`src/rtl/uart_driver_cfg.sv`:
```
// ---------------------------------------------------------------------------
// uart_driver_cfg
//   Full-duplex UART PHY with a configurable frame (data bits, parity, stop
//   bits) and RX error detection. Bit timers and shift registers are built in.
//
//   Optional feature macro: UART_RX_MAJORITY_VOTE_EN
//     defined   : each RX bit is the majority of three samples taken at
//                 mid-1, mid and mid+1; the bit decision (and rx_new_data)
//                 lands one cycle later than the single-sample build.
//     undefined : one sample at mid-bit.
//
//   Ports
//     sys_clk        system clock
//     rst            asynchronous reset, active low
//     tx_start       start a frame (only honoured while tx_ready=1)
//     tx_data        payload, captured in the tx_start cycle
//     tx_ready       transmitter idle
//     tx_out         registered serial output, idle high
//     rx_in          asynchronous serial input
//     rx_data        last received payload
//     rx_new_data    one-cycle pulse when a frame completes
//     rx_ready       receiver idle
//     rx_parity_err  parity mismatch on the last frame
//     rx_frame_err   a stop bit was sampled low on the last frame
// ---------------------------------------------------------------------------
module uart_driver_cfg #(
  parameter int BIT_DURATION  = 104,
  parameter int NUM_DATA_BITS = 8,
  parameter int PARITY_MODE   = 0,
  parameter int NUM_STOP_BITS = 1
) (
  input  logic                     sys_clk,
  input  logic                     rst,
  input  logic                     tx_start,
  input  logic [NUM_DATA_BITS-1:0] tx_data,
  output logic                     tx_ready,
  output logic                     tx_out,
  input  logic                     rx_in,
  output logic [NUM_DATA_BITS-1:0] rx_data,
  output logic                     rx_new_data,
  output logic                     rx_ready,
  output logic                     rx_parity_err,
  output logic                     rx_frame_err
);

  localparam int HAS_PARITY = (PARITY_MODE != 0) ? 1 : 0;
  localparam int FRAME_BITS = 1 + NUM_DATA_BITS + HAS_PARITY + NUM_STOP_BITS;
  localparam int TW = $clog2(BIT_DURATION);
  localparam int CW = $clog2(FRAME_BITS + 1);
  localparam logic [TW-1:0] BIT_LAST  = TW'(BIT_DURATION - 1);
  localparam logic [CW-1:0] DATA_LAST = CW'(NUM_DATA_BITS - 1);
  localparam logic [CW-1:0] STOP_LAST = CW'(NUM_STOP_BITS - 1);
  localparam logic          ODD       = (PARITY_MODE == 2);
`ifdef UART_RX_MAJORITY_VOTE_EN
  localparam logic [TW-1:0] START_SAMPLE = TW'(BIT_DURATION / 2);
`else
  localparam logic [TW-1:0] START_SAMPLE = TW'(BIT_DURATION / 2 - 1);
`endif

  typedef enum logic [2:0] {IDLE, START, DATA, PARITY, STOP} state_t;

  // ---------------- transmitter ----------------
  state_t                   tx_state, tx_state_nxt;
  logic [TW-1:0]            tx_timer, tx_timer_nxt;
  logic [CW-1:0]            tx_cnt, tx_cnt_nxt;
  logic [NUM_DATA_BITS-1:0] tx_shift, tx_shift_nxt;
  logic                     tx_par, tx_par_nxt;
  logic                     tx_out_nxt;

  assign tx_ready = (tx_state == IDLE);

  // TX state and datapath registers; reset forces the line idle high.
  always_ff @(posedge sys_clk or negedge rst) begin
    if (!rst) begin
      tx_state <= IDLE;
      tx_timer <= '0;
      tx_cnt   <= '0;
      tx_shift <= '0;
      tx_par   <= 1'b0;
      tx_out   <= 1'b1;
    end else begin
      tx_state <= tx_state_nxt;
      tx_timer <= tx_timer_nxt;
      tx_cnt   <= tx_cnt_nxt;
      tx_shift <= tx_shift_nxt;
      tx_par   <= tx_par_nxt;
      tx_out   <= tx_out_nxt;
    end
  end

  // TX next state: tx_out is loaded with the next bit value on the last
  // cycle of the current bit so every bit lasts exactly BIT_DURATION cycles.
  always_comb begin
    tx_state_nxt = tx_state;
    tx_timer_nxt = tx_timer + 1'b1;
    tx_cnt_nxt   = tx_cnt;
    tx_shift_nxt = tx_shift;
    tx_par_nxt   = tx_par;
    tx_out_nxt   = tx_out;
    case (tx_state)
      IDLE: begin
        tx_timer_nxt = '0;
        if (tx_start) begin
          tx_state_nxt = START;
          tx_shift_nxt = tx_data;
          tx_par_nxt   = (^tx_data) ^ ODD;
          tx_cnt_nxt   = '0;
          tx_out_nxt   = 1'b0;
        end
      end
      START: begin
        if (tx_timer == BIT_LAST) begin
          tx_timer_nxt = '0;
          tx_state_nxt = DATA;
          tx_out_nxt   = tx_shift[0];
        end
      end
      DATA: begin
        if (tx_timer == BIT_LAST) begin
          tx_timer_nxt = '0;
          if (tx_cnt == DATA_LAST) begin
            tx_cnt_nxt = '0;
            if (HAS_PARITY != 0) begin
              tx_state_nxt = PARITY;
              tx_out_nxt   = tx_par;
            end else begin
              tx_state_nxt = STOP;
              tx_out_nxt   = 1'b1;
            end
          end else begin
            tx_cnt_nxt   = tx_cnt + 1'b1;
            tx_shift_nxt = tx_shift >> 1;
            tx_out_nxt   = tx_shift[1];
          end
        end
      end
      PARITY: begin
        if (tx_timer == BIT_LAST) begin
          tx_timer_nxt = '0;
          tx_state_nxt = STOP;
          tx_out_nxt   = 1'b1;
        end
      end
      STOP: begin
        if (tx_timer == BIT_LAST) begin
          tx_timer_nxt = '0;
          if (tx_cnt == STOP_LAST) begin
            tx_state_nxt = IDLE;
          end else begin
            tx_cnt_nxt = tx_cnt + 1'b1;
          end
        end
      end
      default: tx_state_nxt = IDLE;
    endcase
  end

  // ---------------- receiver ----------------
  logic rx_sync1, rx_sync2, rx_prev;
  logic rx_fall, rx_bit;

  // Two-flop synchroniser plus a delayed copy for falling-edge detection.
  // Reset to 1 so leaving reset never looks like a start edge.
  always_ff @(posedge sys_clk or negedge rst) begin
    if (!rst) begin
      rx_sync1 <= 1'b1;
      rx_sync2 <= 1'b1;
      rx_prev  <= 1'b1;
    end else begin
      rx_sync1 <= rx_in;
      rx_sync2 <= rx_sync1;
      rx_prev  <= rx_sync2;
    end
  end

  assign rx_fall = rx_prev & ~rx_sync2;

`ifdef UART_RX_MAJORITY_VOTE_EN
  logic [1:0] rx_hist;

  // Two previous synchronised samples; the vote is taken one cycle after mid.
  always_ff @(posedge sys_clk or negedge rst) begin
    if (!rst) begin
      rx_hist <= 2'b11;
    end else begin
      rx_hist <= {rx_hist[0], rx_sync2};
    end
  end

  assign rx_bit = (rx_hist[1] & rx_hist[0]) | (rx_hist[1] & rx_sync2) |
                  (rx_hist[0] & rx_sync2);
`else
  assign rx_bit = rx_sync2;
`endif

  state_t                   rx_state, rx_state_nxt;
  logic [TW-1:0]            rx_timer, rx_timer_nxt;
  logic [CW-1:0]            rx_cnt, rx_cnt_nxt;
  logic [NUM_DATA_BITS-1:0] rx_shift, rx_shift_nxt;
  logic                     rx_par_acc, rx_par_acc_nxt;
  logic                     rx_ferr_acc, rx_ferr_acc_nxt;
  logic [NUM_DATA_BITS-1:0] rx_data_nxt;
  logic                     rx_new_nxt, rx_perr_nxt, rx_ferr_nxt;

  assign rx_ready = (rx_state == IDLE);

  // RX state, working registers and the visible result registers.
  always_ff @(posedge sys_clk or negedge rst) begin
    if (!rst) begin
      rx_state      <= IDLE;
      rx_timer      <= '0;
      rx_cnt        <= '0;
      rx_shift      <= '0;
      rx_par_acc    <= 1'b0;
      rx_ferr_acc   <= 1'b0;
      rx_data       <= '0;
      rx_new_data   <= 1'b0;
      rx_parity_err <= 1'b0;
      rx_frame_err  <= 1'b0;
    end else begin
      rx_state      <= rx_state_nxt;
      rx_timer      <= rx_timer_nxt;
      rx_cnt        <= rx_cnt_nxt;
      rx_shift      <= rx_shift_nxt;
      rx_par_acc    <= rx_par_acc_nxt;
      rx_ferr_acc   <= rx_ferr_acc_nxt;
      rx_data       <= rx_data_nxt;
      rx_new_data   <= rx_new_nxt;
      rx_parity_err <= rx_perr_nxt;
      rx_frame_err  <= rx_ferr_nxt;
    end
  end

  // RX next state: the start bit is checked half a bit in, then every later
  // bit exactly one bit period after the previous decision. The frame is
  // closed at the last stop-bit sample, half a bit before the line frees up.
  always_comb begin
    rx_state_nxt    = rx_state;
    rx_timer_nxt    = rx_timer + 1'b1;
    rx_cnt_nxt      = rx_cnt;
    rx_shift_nxt    = rx_shift;
    rx_par_acc_nxt  = rx_par_acc;
    rx_ferr_acc_nxt = rx_ferr_acc;
    rx_data_nxt     = rx_data;
    rx_new_nxt      = 1'b0;
    rx_perr_nxt     = rx_parity_err;
    rx_ferr_nxt     = rx_frame_err;
    case (rx_state)
      IDLE: begin
        rx_timer_nxt = '0;
        if (rx_fall) begin
          rx_state_nxt    = START;
          rx_cnt_nxt      = '0;
          rx_par_acc_nxt  = 1'b0;
          rx_ferr_acc_nxt = 1'b0;
        end
      end
      START: begin
        if (rx_timer == START_SAMPLE) begin
          rx_timer_nxt = '0;
          rx_state_nxt = rx_bit ? IDLE : DATA;
        end
      end
      DATA: begin
        if (rx_timer == BIT_LAST) begin
          rx_timer_nxt   = '0;
          rx_shift_nxt   = {rx_bit, rx_shift[NUM_DATA_BITS-1:1]};
          rx_par_acc_nxt = rx_par_acc ^ rx_bit;
          if (rx_cnt == DATA_LAST) begin
            rx_cnt_nxt   = '0;
            rx_state_nxt = (HAS_PARITY != 0) ? PARITY : STOP;
          end else begin
            rx_cnt_nxt = rx_cnt + 1'b1;
          end
        end
      end
      PARITY: begin
        if (rx_timer == BIT_LAST) begin
          rx_timer_nxt   = '0;
          rx_par_acc_nxt = rx_par_acc ^ rx_bit;
          rx_state_nxt   = STOP;
        end
      end
      STOP: begin
        if (rx_timer == BIT_LAST) begin
          rx_timer_nxt    = '0;
          rx_ferr_acc_nxt = rx_ferr_acc | ~rx_bit;
          if (rx_cnt == STOP_LAST) begin
            rx_state_nxt = IDLE;
            rx_new_nxt   = 1'b1;
            rx_data_nxt  = rx_shift;
            rx_perr_nxt  = (HAS_PARITY != 0) ? (rx_par_acc ^ ODD) : 1'b0;
            rx_ferr_nxt  = rx_ferr_acc | ~rx_bit;
          end else begin
            rx_cnt_nxt = rx_cnt + 1'b1;
          end
        end
      end
      default: rx_state_nxt = IDLE;
    endcase
  end

endmodule

```
`config.mk`:
```
export PLATFORM = asap7
export DESIGN_NAME = uart_driver_cfg
export DESIGN_NICKNAME = d
export VERILOG_FILES = /design/src/rtl/uart_driver_cfg.sv
export SDC_FILE = /design/constraint.sdc
export NUM_CORES = 1
export LEC_CHECK = 0
export ABC_AREA = 1
export CORE_UTILIZATION = 47
export CORNER = BC
export DETAILED_ROUTE_END_ITERATION = 6
export DONT_BUFFER_PORTS = 1
export PLACE_DENSITY = 0.75
export RECOVER_POWER = 25
export SLEW_MARGIN = 15
export SYNTH_ARGS = -nofsm -noshare
export SYNTH_HDL_FRONTEND = slang
export SYNTH_SLANG_ARGS = --single-unit
export TNS_END_PERCENT = 100
```
`constraint.sdc`:
```
# times in ps, capacitances in fF
create_clock -name sys_clk -period 240 [get_ports sys_clk]
set_input_delay 24 -clock sys_clk [delete_from_list [all_inputs] [get_ports sys_clk]]
set_output_delay 24 -clock sys_clk [all_outputs]
set_load 1 [all_outputs]
```
Yosys cells after proc, flatten, opt, wreduce, memory -nomap -nowiden
Cells that the tools add are included.
{"block": "totals", "regBits": 59, "in_bits": 12, "output_inout_bits": 14, "word_cells": 123}
{"block": "classes", "add_sub_neg": 4, "eq_ne": 30, "n_mux": 50, "reduce_logical": 20, "bitwise_logic": 3}
{"cell": "3-bit two-way mux", "count": 14}
{"cell": "4-bit two-way mux", "count": 10}
{"cell": "2-bit inequality test, second input constant", "count": 16}
{"cell": "3-bit case mux with 5 select lines", "count": 2}
{"cell": "8-bit two-way mux", "count": 3}
{"cell": "4-bit case mux with 3 select lines", "count": 2}
{"cell": "7-bit two-way mux", "count": 3}
{"cell": "7-bit case mux with 3 select lines", "count": 1}
{"cell": "8-bit case mux with 2 select lines", "count": 1}
{"cell": "5-bit AND reduction", "count": 3}
{"cell": "7-bit by 1-bit adder with 7-bit output, second input constant", "count": 2}
{"cell": "7-bit equality test, second input constant", "count": 2}
{"cell": "7-bit case mux with 2 select lines", "count": 1}
{"cell": "7-bit AND reduction", "count": 2}
{"cell": "3-bit by 2-bit equality test with 1-bit output, second input constant", "count": 4}
{"cell": "1-bit two-way mux", "count": 10}
{"cell": "4-bit by 1-bit adder with 4-bit output, second input constant", "count": 2}
{"cell": "4-bit by 3-bit equality test with 1-bit output, second input constant", "count": 2}
{"cell": "4-bit logical NOT", "count": 2}
{"cell": "7-bit by 6-bit equality test with 1-bit output, second input constant", "count": 1}
{"cell": "3-bit by 1-bit equality test with 1-bit output, second input constant", "count": 2}
{"cell": "3-bit equality test, second input constant", "count": 2}
{"cell": "3-bit logical NOT", "count": 2}
{"cell": "3-bit AND reduction", "count": 2}
{"cell": "14 further kinds", "count": 16}

Depth between registers and ports, before layout
{"block": "logic_depth", "ltp_word": 4, "depth_mapped": 9, "mapped_depth_nobuf": 8}

Least setup slack after synthesis
Ideal clock, no wire load.
{"block": "synth_path", "path_kind": "register to register", "start": "register tx_state[2]", "end": "register tx_shift[5]", "setup_time_ps": 15.3, "stages_incl_launch_ff": 8, "t_required_ps": 224.7, "arrival_ps": 185.1, "slack_ps": 39.6, "synth_period_minus_slack_ps": 200.4, "path_buffers": 1, "path_cell_list": "DFFASRHQNx1 -> INVx1 -> NOR2x1 -> NAND2x2 -> BUFx3 -> AO21x1 -> NAND2x2 -> OAI21x1"}
{"block": "synth_via", "elab_chain_cells": 3, "elab_cells_between_ends": 8, "cone_classes": "eq/ne: 4; mux: 1; reduce/logical: 3"}
{"item": "start: declaration", "line": "63", "text": "state_t tx_state, tx_state_nxt;"}
{"item": "start signal: assignment", "line": "82", "text": "tx_state <= tx_state_nxt;"}
{"item": "3-bit by 2-bit equality test with 1-bit output or 3-bit logical NOT (tied branches)", "line": "100", "text": "case (tx_state)"}
{"item": "2-bit inequality test (no source line) or 2-bit nonzero test (tied branches)"}
{"item": "4-bit AND reduction (no source line)"}
{"item": "end signal: assignment", "line": "85", "text": "tx_shift <= tx_shift_nxt;"}
{"item": "end: declaration", "line": "66", "text": "logic [NUM_DATA_BITS-1:0] tx_shift, tx_shift_nxt;"}
Parallel ways exist; a longest one is shown, timed or not.
A chain may end at the register's enable or synchronous reset.

Worst setup path in the final report
{"block": "layout_path", "start": "register rx_state[1]", "end": "register rx_data[3]"}
{"block": "layout_via", "elab_chain_cells": 2}
{"item": "start: declaration", "line": "196", "text": "state_t rx_state, rx_state_nxt;"}
{"item": "start signal: assignment", "line": "221", "text": "rx_state <= rx_state_nxt;"}
{"item": "3-bit equality test", "line": "248", "text": "case (rx_state)"}
{"item": "3-bit AND reduction (no source line)"}
{"item": "end signal: assignment", "line": "227", "text": "rx_data <= rx_data_nxt;"}
{"item": "end: declaration", "line": "39", "text": "output logic [NUM_DATA_BITS-1:0] rx_data,"}
No other way between the ends.

==> impl_results.md <==
- First-pass GRT wire length: 1370 microns
- Vias: 3269
- Worst path arrival time: between 200 and 300 ps
- Mapped Cells: 376
- Starting density of the core: 47.9%
- Die X: 12.7 microns
- Peak VDD IR: between 0.006 and 0.007 V
- Cell taking the most area after synthesis: DFFASRHQNx1
- DRC viols: 0
- Max Cap Violations: 0
- Placeable Area: roughly 110 sq um
- GR Util M3: a little over an eighth
- Post-DR wirelength/cell: ~1.4 microns
- Slew headroom: about a third
- Clk root buf: BUFx2
- CTS Sinks: between 50 and 60
- Setup Viol. Count Final: 0
- M2 Usage GRT: approximately 14%
- Mean Syn Cell Area: about 0.14 sq um
- 1st-iter DRT viols: around 80
- Seq/Total Area, Yosys: 41.9%
- Post-CTS setup repair buffer count: 0
- Leak: between 30 and 40 nW
- Ys Warns: 1
- Synth top area cells: DFFASRHQNx1 42%, NOR2x1 9.2%, OAI21x1 8.5%
- Synth Register Bits: between 50 and 60
- Yosys cell types: 36
- Worst-path maximum fanout: 19
- CP Launch Type: flop
- Setup TNS: 0 ps
- Clock Latency Late Sink: around 46 ps
- Worst Hold Class: input port to async pin
- Placed Area: approximately 57 sq um
- Vias per cell: between 6 and 7
- H-tree depth: 3
- Post-layout min period: about 220 ps
- Nature of the critical path endpoint: flop
- Synth top area share: about two fifths
- Most used DFF post-synth: DFFASRHQNx1
- Crit-path max cell delay: approximately 76 ps
- Share of cells above drive strength 1: ~22%
- Ys async rst share: between 90% and 100%
- Post-DP HPWL: roughly 600 microns
- Rows: 39
- Gr usage total: between 6 and 7%
- Global route total overflow: 0
- Skew final: about 3.8 ps
- Drt pass-1 iters: 3
- Final Hold Fails: 0
- CTS tree: built
- CP cell instances: NAND2x2, NOR2x1, NAND2x2, NOR2x2, NAND2x1, OA21x2
- RSZ-0062 raised after global routing: false
- CTS Buffer Depth: 2
- Vias in the first global route: 3151
- CTS-repair resized insts: 0
- P&R area growth vs syn: 12.2%
- Critical Path RT: approximately 270 ps
- Die Y: ~13 microns
- Port Buffers: 0
- Count leader, synth: DFFASRHQNx1
- Grt M4 use: under 10%
- Largest net degree at the start of global routing: 60
- Cell Pwr Density: about 19000 nW/um^2
- R2R depth: 6
- Die ar.: 160 sq um
- Final worst-path cycle share: between 90% and 100%
- Routed Antenna Nets: 0
- # IOs: 26
- Cts bufs inserted: 9
- Number of diodes: 0
- Fin nets: ~470
- Least-Margin Pin Slew: 219 ps
- Fmax: about 4500 MHz
- Run status: complete, no violations
- Syn Std Cell Area: about 53 sq um
- Synth top cells by count: 59 x DFFASRHQNx1, 56 x NOR2x1, 51 x NAND2x1, 43 x INVx1, 39 x OAI21x1
- CP max stage cell: DFFASRHQNx1
- Clock slew at reported path FFs: approximately 25 ps
- Critical path class: flop to flop
- Most Crowded Layer GR: M2
- Fin area: ~60 sq um
- Max-slew violation count: 0
- CP dominant cell by count: NAND2x2
- # fillers: 576
- Total wire length: between 700 and 800 microns
- Placer Congestion: around 0.49
-- critical path, delay by kind of cell, from the launching register on --
kind / cells / cell delay, ps
compound gates: 1 / 17
flops: 1 / 76
simple gates: 5 / 109
-- path summary, 6_finish.rpt --
path                        startpoint           to  slack, ps
setup / recovery           rx_state[1]   rx_data[3]         18
hold / removal                     rst    rx_cnt[2]          3
setup reg to reg           rx_state[1]   rx_data[3]         18
hold reg to reg               rx_sync1       rx_bit         32
max in group asynchronous          rst       tx_out        141
min in group sys_clk        tx_data[2]  tx_shift[2]          4
-- kinds of logic after synthesis --
family | Yosys count | synth area share [%]
xor+xnor | 3 | 0.901
fa+ha+maj | 1 | 0.246
buf+inv | 57 | 6.55
compound gates | 92 | 18.7
flops | 59 | 41.9
other cells | 2 | 0.164
simple gates | 162 | 31.6
-- cell usage in the layout, fill, tap and decap left out, drive strengths merged --
| master | instances |
|---|---|
| MAJ | 1 |
| NOR3 | 10 |
| INV | 53 |
| AOI21 | 10 |
| BUF | 31 |
| OA21 | 13 |
| NOR2 | 63 |
| AND2 | 14 |
| AO21 | 26 |
| XOR2 | 3 |
| OAI22 | 1 |
| OAI21 | 39 |
| TIELO | 1 |
| NAND3 | 6 |
| AO22 | 2 |
| DFFASRHQN | 59 |
| OR2 | 3 |
| AOI221 | 1 |
| NAND2 | 65 |
| TIEHI | 59 |
| AND3 | 1 |
-- report_power, final --
part	total [W]	internal [W]	switching, W
Clock	0.000248	0.0000971	0.000151
Sequential	0.000363	0.000304	0.0000590
Combinational	0.000508	0.000187	0.000322
-- timing repair --
action	CTS	global route
endpoints found under the setup margin	0	0
hold buffers	17	1
endpoints found under the hold margin	70	1
-- final cells by class --
class                   instances  area [sq um]  area share, %
tie cells                      60          2.62           4.38
inverters                      48          2.32           3.87
repair buffers                 20          1.49           2.48
flip-flops and latches         59          22.4           37.3
well taps                      78          2.27           3.80
clock inverters                 5         0.437          0.730
multi-input cells             258          27.5           45.8
clock buffers                  11         0.962           1.61
-- registers in the layout, indices dropped and copies added (netlist names), 3 cells and up --
signal,count
tx_cnt,4
rx_data,8
rx_state,3
tx_state,3
tx_shift,8
rx_shift,8
rx_timer,7
rx_cnt,4
tx_timer,7
-- per-layer routing --
layer / vias to the layer above / routed length, microns
M1: 1286 / -
M2: 1835 / 299
M3: 120 / 407
M4: 28 / 45
M5: 0 / 27
M6: 0 / 0
M7: - / 0
-- stage by stage --
stage | worst slack [ps] | util [%] | std cells | power, W | hold WS (ps)
2_1_floorplan | 39.6 | - | 434 | 0.000845 | -1.79
3_3_place_gp | 30.4 | 51.3 | 505 | 0.000862 | 8.35
3_5_place_dp | 26.0 | 51.3 | 505 | 0.000868 | 7.62
4_1_cts | 19.5 | 53.7 | 538 | 0.00113 | 1.67
5_1_grt | 9.20 | 53.8 | 539 | 0.00117 | 1.17
6_report | 18.1 | 53.8 | 539 | 0.00112 | 2.81
Power figures use the tool's default switching activity.
